==> src/rtl/instr_fetch_seq.sv <==
// instr_fetch_seq: instruction fetch sequencer for a small 16-bit processor.
// It fetches one instruction word, and a second (immediate) word for mvi,
// from a synchronous-read instruction memory. It then pulses Run to the
// control unit and holds the proper word on DIN until Done is returned.
//
// Optional feature: define WATCHDOG_EN to enable a 4-bit EXEC watchdog.
// The watchdog raises Error and parks the sequencer in HALT when Done never
// arrives. When WATCHDOG_EN is undefined, EXEC waits forever and Error is tied to 0.
module instr_fetch_seq (
  input  logic        Clock,
  input  logic        Reset,
  input  logic        Start,
  input  logic        Pause,
  input  logic        Done,
  input  logic [15:0] MemData,
  output logic [4:0]  MemAddr,
  output logic [15:0] DIN,
  output logic        Run,
  output logic [4:0]  PC,
  output logic        Busy,
  output logic        Halted,
  output logic        Error
);

  typedef enum logic [2:0] {
    S_IDLE      = 3'd0,
    S_FETCH     = 3'd1,
    S_LATCH     = 3'd2,
    S_FETCH_IMM = 3'd3,
    S_LATCH_IMM = 3'd4,
    S_ISSUE     = 3'd5,
    S_EXEC      = 3'd6,
    S_HALT      = 3'd7
  } state_t;

  localparam logic [2:0] OP_MVI  = 3'b001;
  localparam logic [2:0] OP_HALT = 3'b111;

  state_t      r_state;
  state_t      w_state_next;
  logic [4:0]  r_pc;
  logic [4:0]  w_pc_next;
  logic [15:0] r_instr;
  logic [15:0] w_instr_next;
  logic [15:0] r_imm;
  logic [15:0] w_imm_next;
  logic [4:0]  r_mem_addr;
  logic [4:0]  w_mem_addr_next;
  logic [15:0] r_din;
  logic [15:0] w_din_next;
  logic        r_run;
  logic        w_run_next;
  logic        r_busy;
  logic        w_busy_next;
  logic        r_halted;
  logic        w_halted_next;
  logic        w_is_mvi;

`ifdef WATCHDOG_EN
  logic [3:0]  r_wd_cnt;
  logic [3:0]  w_wd_cnt_next;
  logic        r_error;
  logic        w_error_next;
`endif

  assign w_is_mvi = (r_instr[8:6] == OP_MVI);

  // Next-state decode plus next values for every registered output.
  always_comb begin
    w_state_next = r_state;
    w_pc_next    = r_pc;
    w_instr_next = r_instr;
    w_imm_next   = r_imm;
`ifdef WATCHDOG_EN
    w_wd_cnt_next = r_wd_cnt;
    w_error_next  = r_error;
`endif

    case (r_state)
      S_IDLE: begin
        if (Start && !Pause) w_state_next = S_FETCH;
      end
      S_FETCH: begin
        w_state_next = S_LATCH;
      end
      S_LATCH: begin
        // Memory data for the address presented in FETCH is valid now.
        w_instr_next = MemData;
        w_pc_next    = r_pc + 5'd1;
        if (MemData[8:6] == OP_HALT)     w_state_next = S_HALT;
        else if (MemData[8:6] == OP_MVI) w_state_next = S_FETCH_IMM;
        else                             w_state_next = S_ISSUE;
      end
      S_FETCH_IMM: begin
        w_state_next = S_LATCH_IMM;
      end
      S_LATCH_IMM: begin
        w_imm_next   = MemData;
        w_pc_next    = r_pc + 5'd1;
        w_state_next = S_ISSUE;
      end
      S_ISSUE: begin
        // Done is deliberately not looked at here: the control unit has not started yet.
        w_state_next = S_EXEC;
`ifdef WATCHDOG_EN
        w_wd_cnt_next = 4'd0;
`endif
      end
      S_EXEC: begin
        if (Done) begin
          w_state_next = Pause ? S_IDLE : S_FETCH;
        end
`ifdef WATCHDOG_EN
        else if (r_wd_cnt == 4'd14) begin
          // Fifteenth EXEC cycle without Done: give up on this instruction.
          w_wd_cnt_next = 4'd15;
          w_error_next  = 1'b1;
          w_state_next  = S_HALT;
        end else begin
          w_wd_cnt_next = r_wd_cnt + 4'd1;
        end
`endif
      end
      S_HALT: begin
        w_state_next = S_HALT;
      end
      default: begin
        w_state_next = S_IDLE;
      end
    endcase

    // MemAddr is loaded only on entry to a fetch state, so it holds in IDLE/HALT.
    w_mem_addr_next = r_mem_addr;
    if (w_state_next == S_FETCH || w_state_next == S_FETCH_IMM)
      w_mem_addr_next = w_pc_next;

    // DIN: instruction word through ISSUE and the first EXEC cycle, then the immediate for mvi.
    w_din_next = r_din;
    if (w_state_next == S_ISSUE)
      w_din_next = w_instr_next;
    else if (r_state == S_ISSUE)
      w_din_next = r_instr;
    else if (r_state == S_EXEC && w_state_next == S_EXEC)
      w_din_next = w_is_mvi ? r_imm : r_instr;

    w_run_next    = (w_state_next == S_ISSUE);
    w_busy_next   = (w_state_next != S_IDLE) && (w_state_next != S_HALT);
    w_halted_next = (w_state_next == S_HALT);
  end

  // State and output registers; Reset overrides everything, including mid-EXEC.
  always_ff @(posedge Clock) begin
    if (Reset) begin
      r_state    <= S_IDLE;
      r_pc       <= 5'd0;
      r_instr    <= 16'd0;
      r_imm      <= 16'd0;
      r_mem_addr <= 5'd0;
      r_din      <= 16'd0;
      r_run      <= 1'b0;
      r_busy     <= 1'b0;
      r_halted   <= 1'b0;
`ifdef WATCHDOG_EN
      r_wd_cnt   <= 4'd0;
      r_error    <= 1'b0;
`endif
    end else begin
      r_state    <= w_state_next;
      r_pc       <= w_pc_next;
      r_instr    <= w_instr_next;
      r_imm      <= w_imm_next;
      r_mem_addr <= w_mem_addr_next;
      r_din      <= w_din_next;
      r_run      <= w_run_next;
      r_busy     <= w_busy_next;
      r_halted   <= w_halted_next;
`ifdef WATCHDOG_EN
      r_wd_cnt   <= w_wd_cnt_next;
      r_error    <= w_error_next;
`endif
    end
  end

  assign MemAddr = r_mem_addr;
  assign DIN     = r_din;
  assign Run     = r_run;
  assign PC      = r_pc;
  assign Busy    = r_busy;
  assign Halted  = r_halted;
`ifdef WATCHDOG_EN
  assign Error   = r_error;
`else
  assign Error   = 1'b0;
`endif

endmodule
==> config.mk <==
export PLATFORM = ihp-sg13g2
export DESIGN_NAME = instr_fetch_seq
export DESIGN_NICKNAME = d
export VERILOG_FILES = /design/src/rtl/instr_fetch_seq.sv
export SDC_FILE = /design/constraint.sdc
export NUM_CORES = 1
export LEC_CHECK = 0
export ABC_AREA = 1
export ABC_CLOCK_PERIOD_IN_PS = 1250
export BUFFER_PORTS_ARGS = -buffer_cell sg13g2_buf_4
export CORE_MARGIN = 22
export CORE_UTILIZATION = 45
export CTS_CLUSTER_SIZE = 4
export DETAILED_ROUTE_END_ITERATION = 8
export PLACE_DENSITY = 0.75
export SYNTH_ARGS = -nofsm -noshare
export SYNTH_HDL_FRONTEND = slang
export SYNTH_SLANG_ARGS = --single-unit
==> constraint.sdc <==
create_clock -name Clock -period 1.25 [get_ports Clock]
set_clock_uncertainty 0.15 [all_clocks]
set_input_delay 0.125 -clock Clock [delete_from_list [all_inputs] [get_ports Clock]]
set_output_delay 0.125 -clock Clock [all_outputs]
set_load 0.05 [all_outputs]
==> results of run 1 <==
layer usage:
metal | routed length, µm | part of all wire | GRT usage
Metal2 | 6970 | 0.54 | 0.194
Metal3 | 5090 | 0.40 | 0.107
Metal4 | 811 | 0.063 | 0.00150
Metal5 | 0 | 0 | 0
report_power, final:
group	total (mW)	switching [mW]	internal (mW)
combinational	1.19	0.663	0.529
sequential	3.13	0.0698	3.06
clock	1.52	0.559	0.962
total	5.84	1.29	4.55
per-stage QoR:
step / util / hold WS [ns] / setup TNS, ns / instance area (µm²)
after floorplan: - / 0.0376 / 0 / 6310
after global placement: 0.614 / 0.130 / -1.85 / 7660
after detailed placement: 0.614 / 0.132 / -3.98 / 7660
after CTS: 0.693 / -0.0675 / -1.28 / 8640
after global routing: 0.714 / 0.0548 / -4.80 / 8910
final: 0.714 / 0.0560 / -2.07 / 8910
logic make-up after synthesis:
logic type / count (synthesis) / synth area share
AND/OR/NAND/NOR: 170 / 0.237
buffers and inverters: 56 / 0.0698
other: 2 / 0.00248
flip-flops: 64 / 0.536
AO/OA/AOI/OAI: 92 / 0.143
XOR/XNOR: 5 / 0.0124
placed cells by master, fill, tap and decap left out, drive strengths merged:
cell type    count
dlygate4sd3     18
xor2             2
o21ai           51
nor3            13
a21oi           41
inv             34
buf            163
tiehi           64
nor2            33
nand2b          13
dfrbpq          64
and2             3
nand2           74
xnor2            3
tielo            1
nand3           23
nor2b           11
final timing paths:
path                      startpoint                       to  slack [ns]  cells after the start
min reg2reg  MemAddr[1]$_SDFFE_PP0P_  MemAddr[1]$_SDFFE_PP0P_        0.14                      2
min                       MemData[6]    r_instr[6]$_SDFF_PP0_        0.06                      7
max reg2reg    r_state[1]$_SDFF_PP0_      DIN[8]$_SDFFE_PP0P_       -0.13                     12
max            r_state[1]$_SDFF_PP0_      DIN[8]$_SDFFE_PP0P_       -0.13                     12
worst reg2reg max path, stage delays in order, from the launching register on:
cell      delay [ns]
dfrbpq_2        0.21
nand2_2         0.06
buf_1           0.09
nor2_2          0.06
inv_2           0.03
nand3_1         0.09
nor2_2          0.08
nand3_1         0.12
buf_8           0.13
buf_8           0.09
nand2_2         0.03
nand2_2         0.05
a21oi_2         0.06
final cells by class:
cell class | count | area [µm²] | area share
flip-flops and latches | 64 | 3140 | 0.353
tie cells | 65 | 472 | 0.0530
clock buffers | 17 | 392 | 0.0440
multi-input cells | 267 | 2550 | 0.286
repair buffers | 164 | 2150 | 0.241
inverters | 34 | 209 | 0.0234
registers in the layout, indices dropped and copies added, names as in the netlist:
register and cells:
DIN 16, r_imm 16, r_instr 16, MemAddr 5
PC 5, r_state 3, Busy 1, Halted 1
Run 1
Yosys cell counts:
cell | number | area, µm²
and2_1 | 3 | 27.2
xor2_1 | 2 | 29.0
o21ai_1 | 51 | 463
nor2b_2 | 1 | 12.7
dfrbpq_1 | 64 | 3140
inv_1 | 29 | 158
nor2_2 | 5 | 54.4
xnor2_1 | 3 | 43.5
nand2_1 | 70 | 508
nand3_1 | 23 | 209
nand2_2 | 4 | 43.5
buf_1 | 14 | 102
buf_2 | 4 | 36.3
nor2b_1 | 10 | 90.7
inv_2 | 5 | 36.3
buf_8 | 2 | 47.2
tiehi | 1 | 7.26
buf_4 | 2 | 29.0
nand2b_1 | 13 | 118
nor3_1 | 13 | 118
tielo | 1 | 7.26
nor2_1 | 28 | 203
a21oi_1 | 41 | 372
what timing repair did:
item / 4_1_cts / 5_1_grt
setup buffers: 6 / 9
gates cloned: 0 / 0
setup endpoints to repair: 34 / 47
gates resized for setup: 55 / 41
hold buffers: 17 / 1
hold endpoints to repair: 34 / 1
pin swaps: 27 / 18
==> impl_metrics.yaml, run 1 <==
status:
  outcome: "finished, violations left"
  violations: "fanout limit, setup timing"
clocking:
  cts_tree: "done"
  htree_levels: 4
  cts.clk_slew.worst_paths_ns: 0.03
  cts_root_buf: "buf_4"
  clock_sinks: 64
  cts-buffers-inserted: 17
  clk_path_buf_depth: 2
  clk_latency_ns: 0.33
place:
  place_congestion: 0.492
  pre_cts_ws_ns: -0.238
  dp.cells: 563
  dp_hpwl_um: 9410
  portBuffers: 49
timing:
  relSlewSlack: 0.922
  fmax_mhz: 727
  hold_viol: 0
  fanout_violations: 1
  slew_viol_final: 0
  finalSetupViolCount: 25
  timing.final.crit_share: 1.10
  rsz0062_at_grt: "true"
  fin_crit_ns: 1.38
  setup_ws_ns: -0.126
  worstMarginPinSlew_ns: 0.196
critical_path:
  required_ns: 1.30
  cp_slowest_cell: "dfrbpq_2"
  cp.arrival_ns: 1.43
  cp_common_cell: "nand2_2"
  worstSetupStartpointType: "flop"
  cp_top_family: "simple AND/OR/NAND/NOR gates"
  cp-end-kind: "flop"
  crit_fanout: 7
  path_class: "reg -> reg"
  slowest_delay_ns: 0.21
  path_buf_inv: 4
  crit_chain: "nand2_2, buf_1, nor2_2, inv_2, nand3_1, nor2_2, nand3_1, buf_8, buf_8, nand2_2, nand2_2, a21oi_2"
grt:
  antenna_found_initial: 0
  grtUsageTotal: 0.0729
  grt_pass1_vias: 3211
  grt_pass1_wl_um: 20000
  gr-total-overflow: 0
  grt_max_degree: 17
pwr:
  total_power_mw: 5.84
  power.leakage_nw: 294
  power_density_nw_per_um2: 656
  ir_worst_vdd_v: 0.00689
detailed_routing:
  dr.first_iter.drc_count: 231
  wirelength_um: 12900
  vias: 3210
  via_per_inst: 5.25
  drc: 0
  wire_per_inst_um: 21.1
  final_antenna_net_count: 0
  first_pass_iters: 4
cells_and_area:
  fillers: 577
  num_antenna_cells: 0
  area_growth_pct: 52.3
  nNetsFinal: 634
  drive_above_1_share: 0.291
  final-instance-count-excl-fill: 611
floorplan:
  die_w_um: 158
  die_area_um2: 25000
  tap_cells: 0
  core_area_um2: 12500
  die_h_um: 158
  start_util: 0.469
  rows: 29
  pin_count: 51
job:
  maxCapViolCount: 0
yosys:
  yosysUniqueCellTypes: 23
  ys_seq_area_frac: 0.536
  syn_inst: 389
  synth_area_per_cell_um2: 15.0
  synth_area_um2: 5850
  yosys_warnings: 1
  ys_seq_elements: 64
worst_hold_path:
  min_path_type: "in -> reg"
Power figures use the tool's default switching activity.
==> inputs of run 2 (changes only) <==
--- a/config.mk
+++ b/config.mk
@@ -13,6 +13,8 @@
 export CTS_CLUSTER_SIZE = 4
 export DETAILED_ROUTE_END_ITERATION = 8
 export PLACE_DENSITY = 0.75
+export RECOVER_POWER = 100
+export SKIP_LAST_GASP = 1
 export SYNTH_ARGS = -nofsm -noshare
 export SYNTH_HDL_FRONTEND = slang
 export SYNTH_SLANG_ARGS = --single-unit
==> run 2 against run 1 <==
The flow still finishes with violations (fanout limit, setup timing). Fmax up 0.34%. Final cell count stayed put. Clock power hardly changed. First-iteration DRC count decreased by 1.3%. Hold slack got worse by 0.0079 ns. Register-to-register slack barely moved. Count of clock-buffer cells in the layout stayed put. Sequential cell count stayed put. Die area unchanged.
==> impl_metrics.yaml, run 2 (same netlist as run 1, synthesis figures left out) <==
grt:
  grtUsageTotal: 0.0728
  grt_pass1_vias: 3214
  gr-total-overflow: 0
  grt_max_degree: 17
  grt_pass1_wl_um: 20000
  antenna_found_initial: 0
detailed_routing:
  dr.first_iter.drc_count: 228
  wire_per_inst_um: 21.3
  via_per_inst: 5.26
  drc: 0
  final_antenna_net_count: 0
  wirelength_um: 13000
  first_pass_iters: 4
  vias: 3213
timing:
  whs_ns: 0.0481
  fin_crit_ns: 1.37
  relSlewSlack: 0.907
  hold_viol: 0
  setup_ws_ns: -0.122
  worstMarginPinSlew_ns: 0.232
  timing.final.crit_share: 1.10
  slew_viol_final: 0
  rsz0062_at_grt: "true"
  finalSetupViolCount: 26
  fanout_violations: 1
  fmax_mhz: 729
clocking:
  clock_sinks: 64
  htree_levels: 4
  cts_tree: "done"
  clk_path_buf_depth: 2
  cts-buffers-inserted: 17
  cts.clk_slew.worst_paths_ns: 0.03
  cts_root_buf: "buf_4"
  clk_latency_ns: 0.33
critical_path:
  worstSetupStartpointType: "flop"
  cp.arrival_ns: 1.43
  cp-end-kind: "flop"
  path_class: "reg -> reg"
  required_ns: 1.31
  crit_fanout: 7
floorplan:
  die_h_um: 158
  die_w_um: 158
  pin_count: 51
  core_area_um2: 12500
  start_util: 0.469
  die_area_um2: 25000
  rows: 29
  tap_cells: 0
place:
  place_congestion: 0.492
  portBuffers: 49
  dpl-instance-area_um2: 7660
  dp_hpwl_um: 9410
cells_and_area:
  drive_above_1_share: 0.241
  area_growth_pct: 48.6
  fillers: 594
  post-route-cell-area_um2: 8690
  final_common_cell: "buf_1"
  nNetsFinal: 634
  num_antenna_cells: 0
  final_cell_mix: "buf_1, tiehi, dfrbpq_1, o21ai_1, nand2_1"
status:
  outcome: "finished, violations left"
  violations: "fanout limit, setup timing"
pwr:
  power_density_nw_per_um2: 666
  power.leakage_nw: 301
  ir_worst_vdd_v: 0.00683
  total_power_mw: 5.79
worst_hold_path:
  min_path_type: "in -> reg"
job:
  maxCapViolCount: 0
run 2: cell types whose count changed in the layout (fill, tap and decap cells not counted):
cell,delta
buf_1,+31
buf_2,-2
buf_4,-29
run 2: final cells by class:
cell class | instances | area, µm² | area share
flip-flops and latches | 64 | 3140 | 0.361
multi-input cells | 267 | 2550 | 0.293
repair buffers | 164 | 1940 | 0.223
tie cells | 65 | 472 | 0.0543
clock buffers | 17 | 392 | 0.0451
inverters | 34 | 209 | 0.0240
run 2: routing by layer:
layer | GRT usage | part of all wire | wire [µm] | up-vias
Metal1 | - | - | - | 1697
Metal2 | 0.194 | 0.55 | 7190 | 1404
Metal3 | 0.107 | 0.40 | 5230 | 110
Metal4 | 0.00150 | 0.045 | 579 | 2
Metal5 | 0 | 0.00031 | 4 | -
run 2: where the power goes:
part / internal (mW) / switching (mW)
Combinational: 0.475 / 0.667
Clock: 0.963 / 0.561
Sequential: 3.06 / 0.0654
run 2: stage by stage:
step	TNS (ns)	cells	worst slack (ns)	utilization
after floorplan	0	452	0.00109	-
after CTS	-1.31	603	-0.0971	0.692
after detailed placement	-3.98	563	-0.238	0.614
after global routing	-4.90	611	-0.201	0.697
after global placement	-1.85	563	-0.131	0.614
final	-2.10	611	-0.122	0.697
run 2: repair_timing:
item | 4_1_cts | 5_1_grt
setup endpoints to repair | 34 | 47
endpoints found under the hold margin | 34 | 1
hold buffers | 17 | 1
resized for setup | 54 | 41
setup buffers | 6 | 9
cloned | 0 | 0
pin swaps | 25 | 17
run 2: worst paths after layout:
| kind | startpoint | to | slack [ns] | cells after the start |
|---|---|---|---|---|
| min reg2reg | MemAddr[1]$_SDFFE_PP0P_ | MemAddr[1]$_SDFFE_PP0P_ | 0.13 | 2 |
| max | r_state[1]$_SDFF_PP0_ | DIN[8]$_SDFFE_PP0P_ | -0.12 | 12 |
| max reg2reg | r_state[1]$_SDFF_PP0_ | DIN[8]$_SDFFE_PP0P_ | -0.12 | 12 |
| min | MemData[6] | r_instr[6]$_SDFF_PP0_ | 0.05 | 7 |
run 2: worst max-delay path, cell delays in order, from the launching register on:
cell,delay (ns)
dfrbpq_2,0.21
nand2_2,0.06
buf_1,0.09
nor2_2,0.06
inv_2,0.03
nand3_1,0.09
nor2_2,0.08
nand3_1,0.12
buf_8,0.13
buf_8,0.08
nand2_2,0.03
nand2_2,0.05
a21oi_2,0.06
==> inputs of run 3 (changes only) <==
--- a/config.mk
+++ b/config.mk
@@ -6,15 +6,17 @@
 export NUM_CORES = 1
 export LEC_CHECK = 0
 export ABC_AREA = 1
-export ABC_CLOCK_PERIOD_IN_PS = 1250
+export ABC_CLOCK_PERIOD_IN_PS = 1500
 export BUFFER_PORTS_ARGS = -buffer_cell sg13g2_buf_4
 export CORE_MARGIN = 22
 export CORE_UTILIZATION = 45
+export CTS_BUF_LIST = sg13g2_buf_8
 export CTS_CLUSTER_SIZE = 4
 export DETAILED_ROUTE_END_ITERATION = 8
-export PLACE_DENSITY = 0.75
+export PLACE_DENSITY = 0.73
 export RECOVER_POWER = 100
 export SKIP_LAST_GASP = 1
+export SLEW_MARGIN = 5
 export SYNTH_ARGS = -nofsm -noshare
 export SYNTH_HDL_FRONTEND = slang
 export SYNTH_SLANG_ARGS = --single-unit
==> constraint.sdc (replaced) <==
create_clock -name Clock -period 1.5 [get_ports Clock]
set_clock_uncertainty 0.15 [all_clocks]
set_input_delay 0.15 -clock Clock [delete_from_list [all_inputs] [get_ports Clock]]
set_output_delay 0.15 -clock Clock [all_outputs]
set_load 0.05 [all_outputs]
==> run 3 against run 2 <==
The run ends with fanout limit unresolved. Die area unchanged. Critical endpoint is now DIN[0]$_SDFFE_PP0P_. Utilization down 8.1 points. Critical path type unchanged. Setup slack better by 0.20 ns.
==> impl_metrics.yaml, run 3 (same netlist as run 1, synthesis figures left out) <==
timing:
  hold_viol: 0
  finalSetupViolCount: 0
  slew_viol_final: 0
  setup_ws_ns: 0.0776
  worstMarginPinSlew_ns: 0.232
  relSlewSlack: 0.908
  fin_crit_ns: 1.42
  fmax_mhz: 703
  fin_setup_tns_ns: 0
  fanout_violations: 1
  rsz0062_at_grt: "true"
  timing.final.crit_share: 0.948
floorplan:
  rows: 29
  die_w_um: 158
  pin_count: 51
  tap_cells: 0
  die_h_um: 158
  start_util: 0.469
  die_area_um2: 25000
  core_area_um2: 12500
pwr:
  comb_power_share: 0.156
  total_power_mw: 4.60
  power_density_nw_per_um2: 599
  power.leakage_nw: 343
  p_sw_mw: 0.982
  clockPowerShare: 0.279
  p_int_mw: 3.62
  ir_worst_vdd_v: 0.00824
  p_sw_frac: 0.213
  power_frac_seq: 0.565
place:
  portBuffers: 49
  dp_hpwl_um: 8970
  pre_cts_ws_ns: -0.0637
  dpl-instance-area_um2: 7090
  place_congestion: 0.494
worst_hold_path:
  min_path_type: "in -> reg"
cells_and_area:
  post-route-cell-area_um2: 7680
  nNetsFinal: 577
  final_common_cell: "nand2_1"
  drive_above_1_share: 0.144
  final_cell_mix: "nand2_1, tiehi, dfrbpq_1, buf_1, o21ai_1"
  utilization: 0.616
  area_growth_pct: 31.3
  num_antenna_cells: 0
detailed_routing:
  first_pass_iters: 4
  wire_per_inst_um: 20.9
  final_antenna_net_count: 0
  via_per_inst: 5.21
  wirelength_um: 11600
  drc: 0
  vias: 2887
  dr.first_iter.drc_count: 216
job:
  maxCapViolCount: 0
critical_path:
  path_class: "reg -> reg"
  required_ns: 1.45
  crit_fanout: 8
  cp-end-kind: "flop"
  cp.arrival_ns: 1.37
  worstSetupStartpointType: "flop"
grt:
  grtUsageTotal: 0.0646
  grt_max_degree: 17
  grt_pass1_wl_um: 17800
  gr-total-overflow: 0
  grt_pass1_vias: 2869
  antenna_found_initial: 0
clocking:
  clk_latency_ns: 0.22
  cts-buffers-inserted: 17
  clock_sinks: 64
  cts_tree: "done"
  cts.clk_slew.worst_paths_ns: 0.03
  cts_root_buf: "buf_8"
  htree_levels: 4
  clk_path_buf_depth: 2
status:
  outcome: "finished, violations left"
  violations: "fanout limit"
[run 3: path summary, 6_finish.rpt]
check	from	endpoint	slack, ns	cells after the start
max	r_state[2]$_SDFF_PP0_	DIN[0]$_SDFFE_PP0P_	0.08	11
min	MemData[8]	r_imm[8]$_SDFFE_PP0P_	0.01	3
max reg2reg	r_state[2]$_SDFF_PP0_	DIN[0]$_SDFFE_PP0P_	0.08	11
min reg2reg	MemAddr[1]$_SDFFE_PP0P_	MemAddr[1]$_SDFFE_PP0P_	0.13	2
[run 3: power by group through the flow]
stage	clock network [mW]	registers (mW)	logic (mW)
2_1_floorplan	0	2.73	0.355
4_1_cts	1.31	2.60	0.729
3_5_place_dp	0	2.62	0.700
6_report	1.28	2.60	0.718
3_3_place_gp	0	2.62	0.683
5_1_grt	1.38	2.61	0.790
[run 3: cell type report]
cell class / count / area [µm²]
fillers: 672 / 4790
flip-flops and latches: 64 / 3140
multi-input cells: 267 / 2330
repair buffers: 107 / 1150
tie cells: 65 / 472
clock buffers: 17 / 401
inverters: 34 / 194
[run 3: timing repair]
item / CTS / global route
endpoints found under the setup margin: 11 / 19
setup buffers: 0 / 6
pin swaps: 0 / 4
hold buffers: 15 / 0
endpoints found under the hold margin: 18 / 0
resized for setup: 5 / 22
[run 3: routing by layer]
metal / share of wire / track usage / wire length [µm]
Metal5: 0 / 0 / 0
Metal4: 0.039 / 0.00263 / 446
Metal3: 0.38 / 0.0885 / 4430
Metal2: 0.58 / 0.179 / 6700
[run 3: critical path, cell delays in order, from the launching register on]
cell and delay (ns):
dfrbpq_2 0.21, inv_2 0.06, nand2_1 0.09, inv_1 0.08
nand2_2 0.07, buf_4 0.10, buf_2 0.11, buf_4 0.10
o21ai_1 0.15, nand2_1 0.09, nand2_1 0.04, a21oi_1 0.05
[run 3: through the flow]
stage               std cells  hold slack (ns)
floorplan                 452           0.0626
global placement          516            0.131
detailed placement        516            0.136
CTS                       548          0.00863
global route              554           0.0122
finish                    554           0.0137
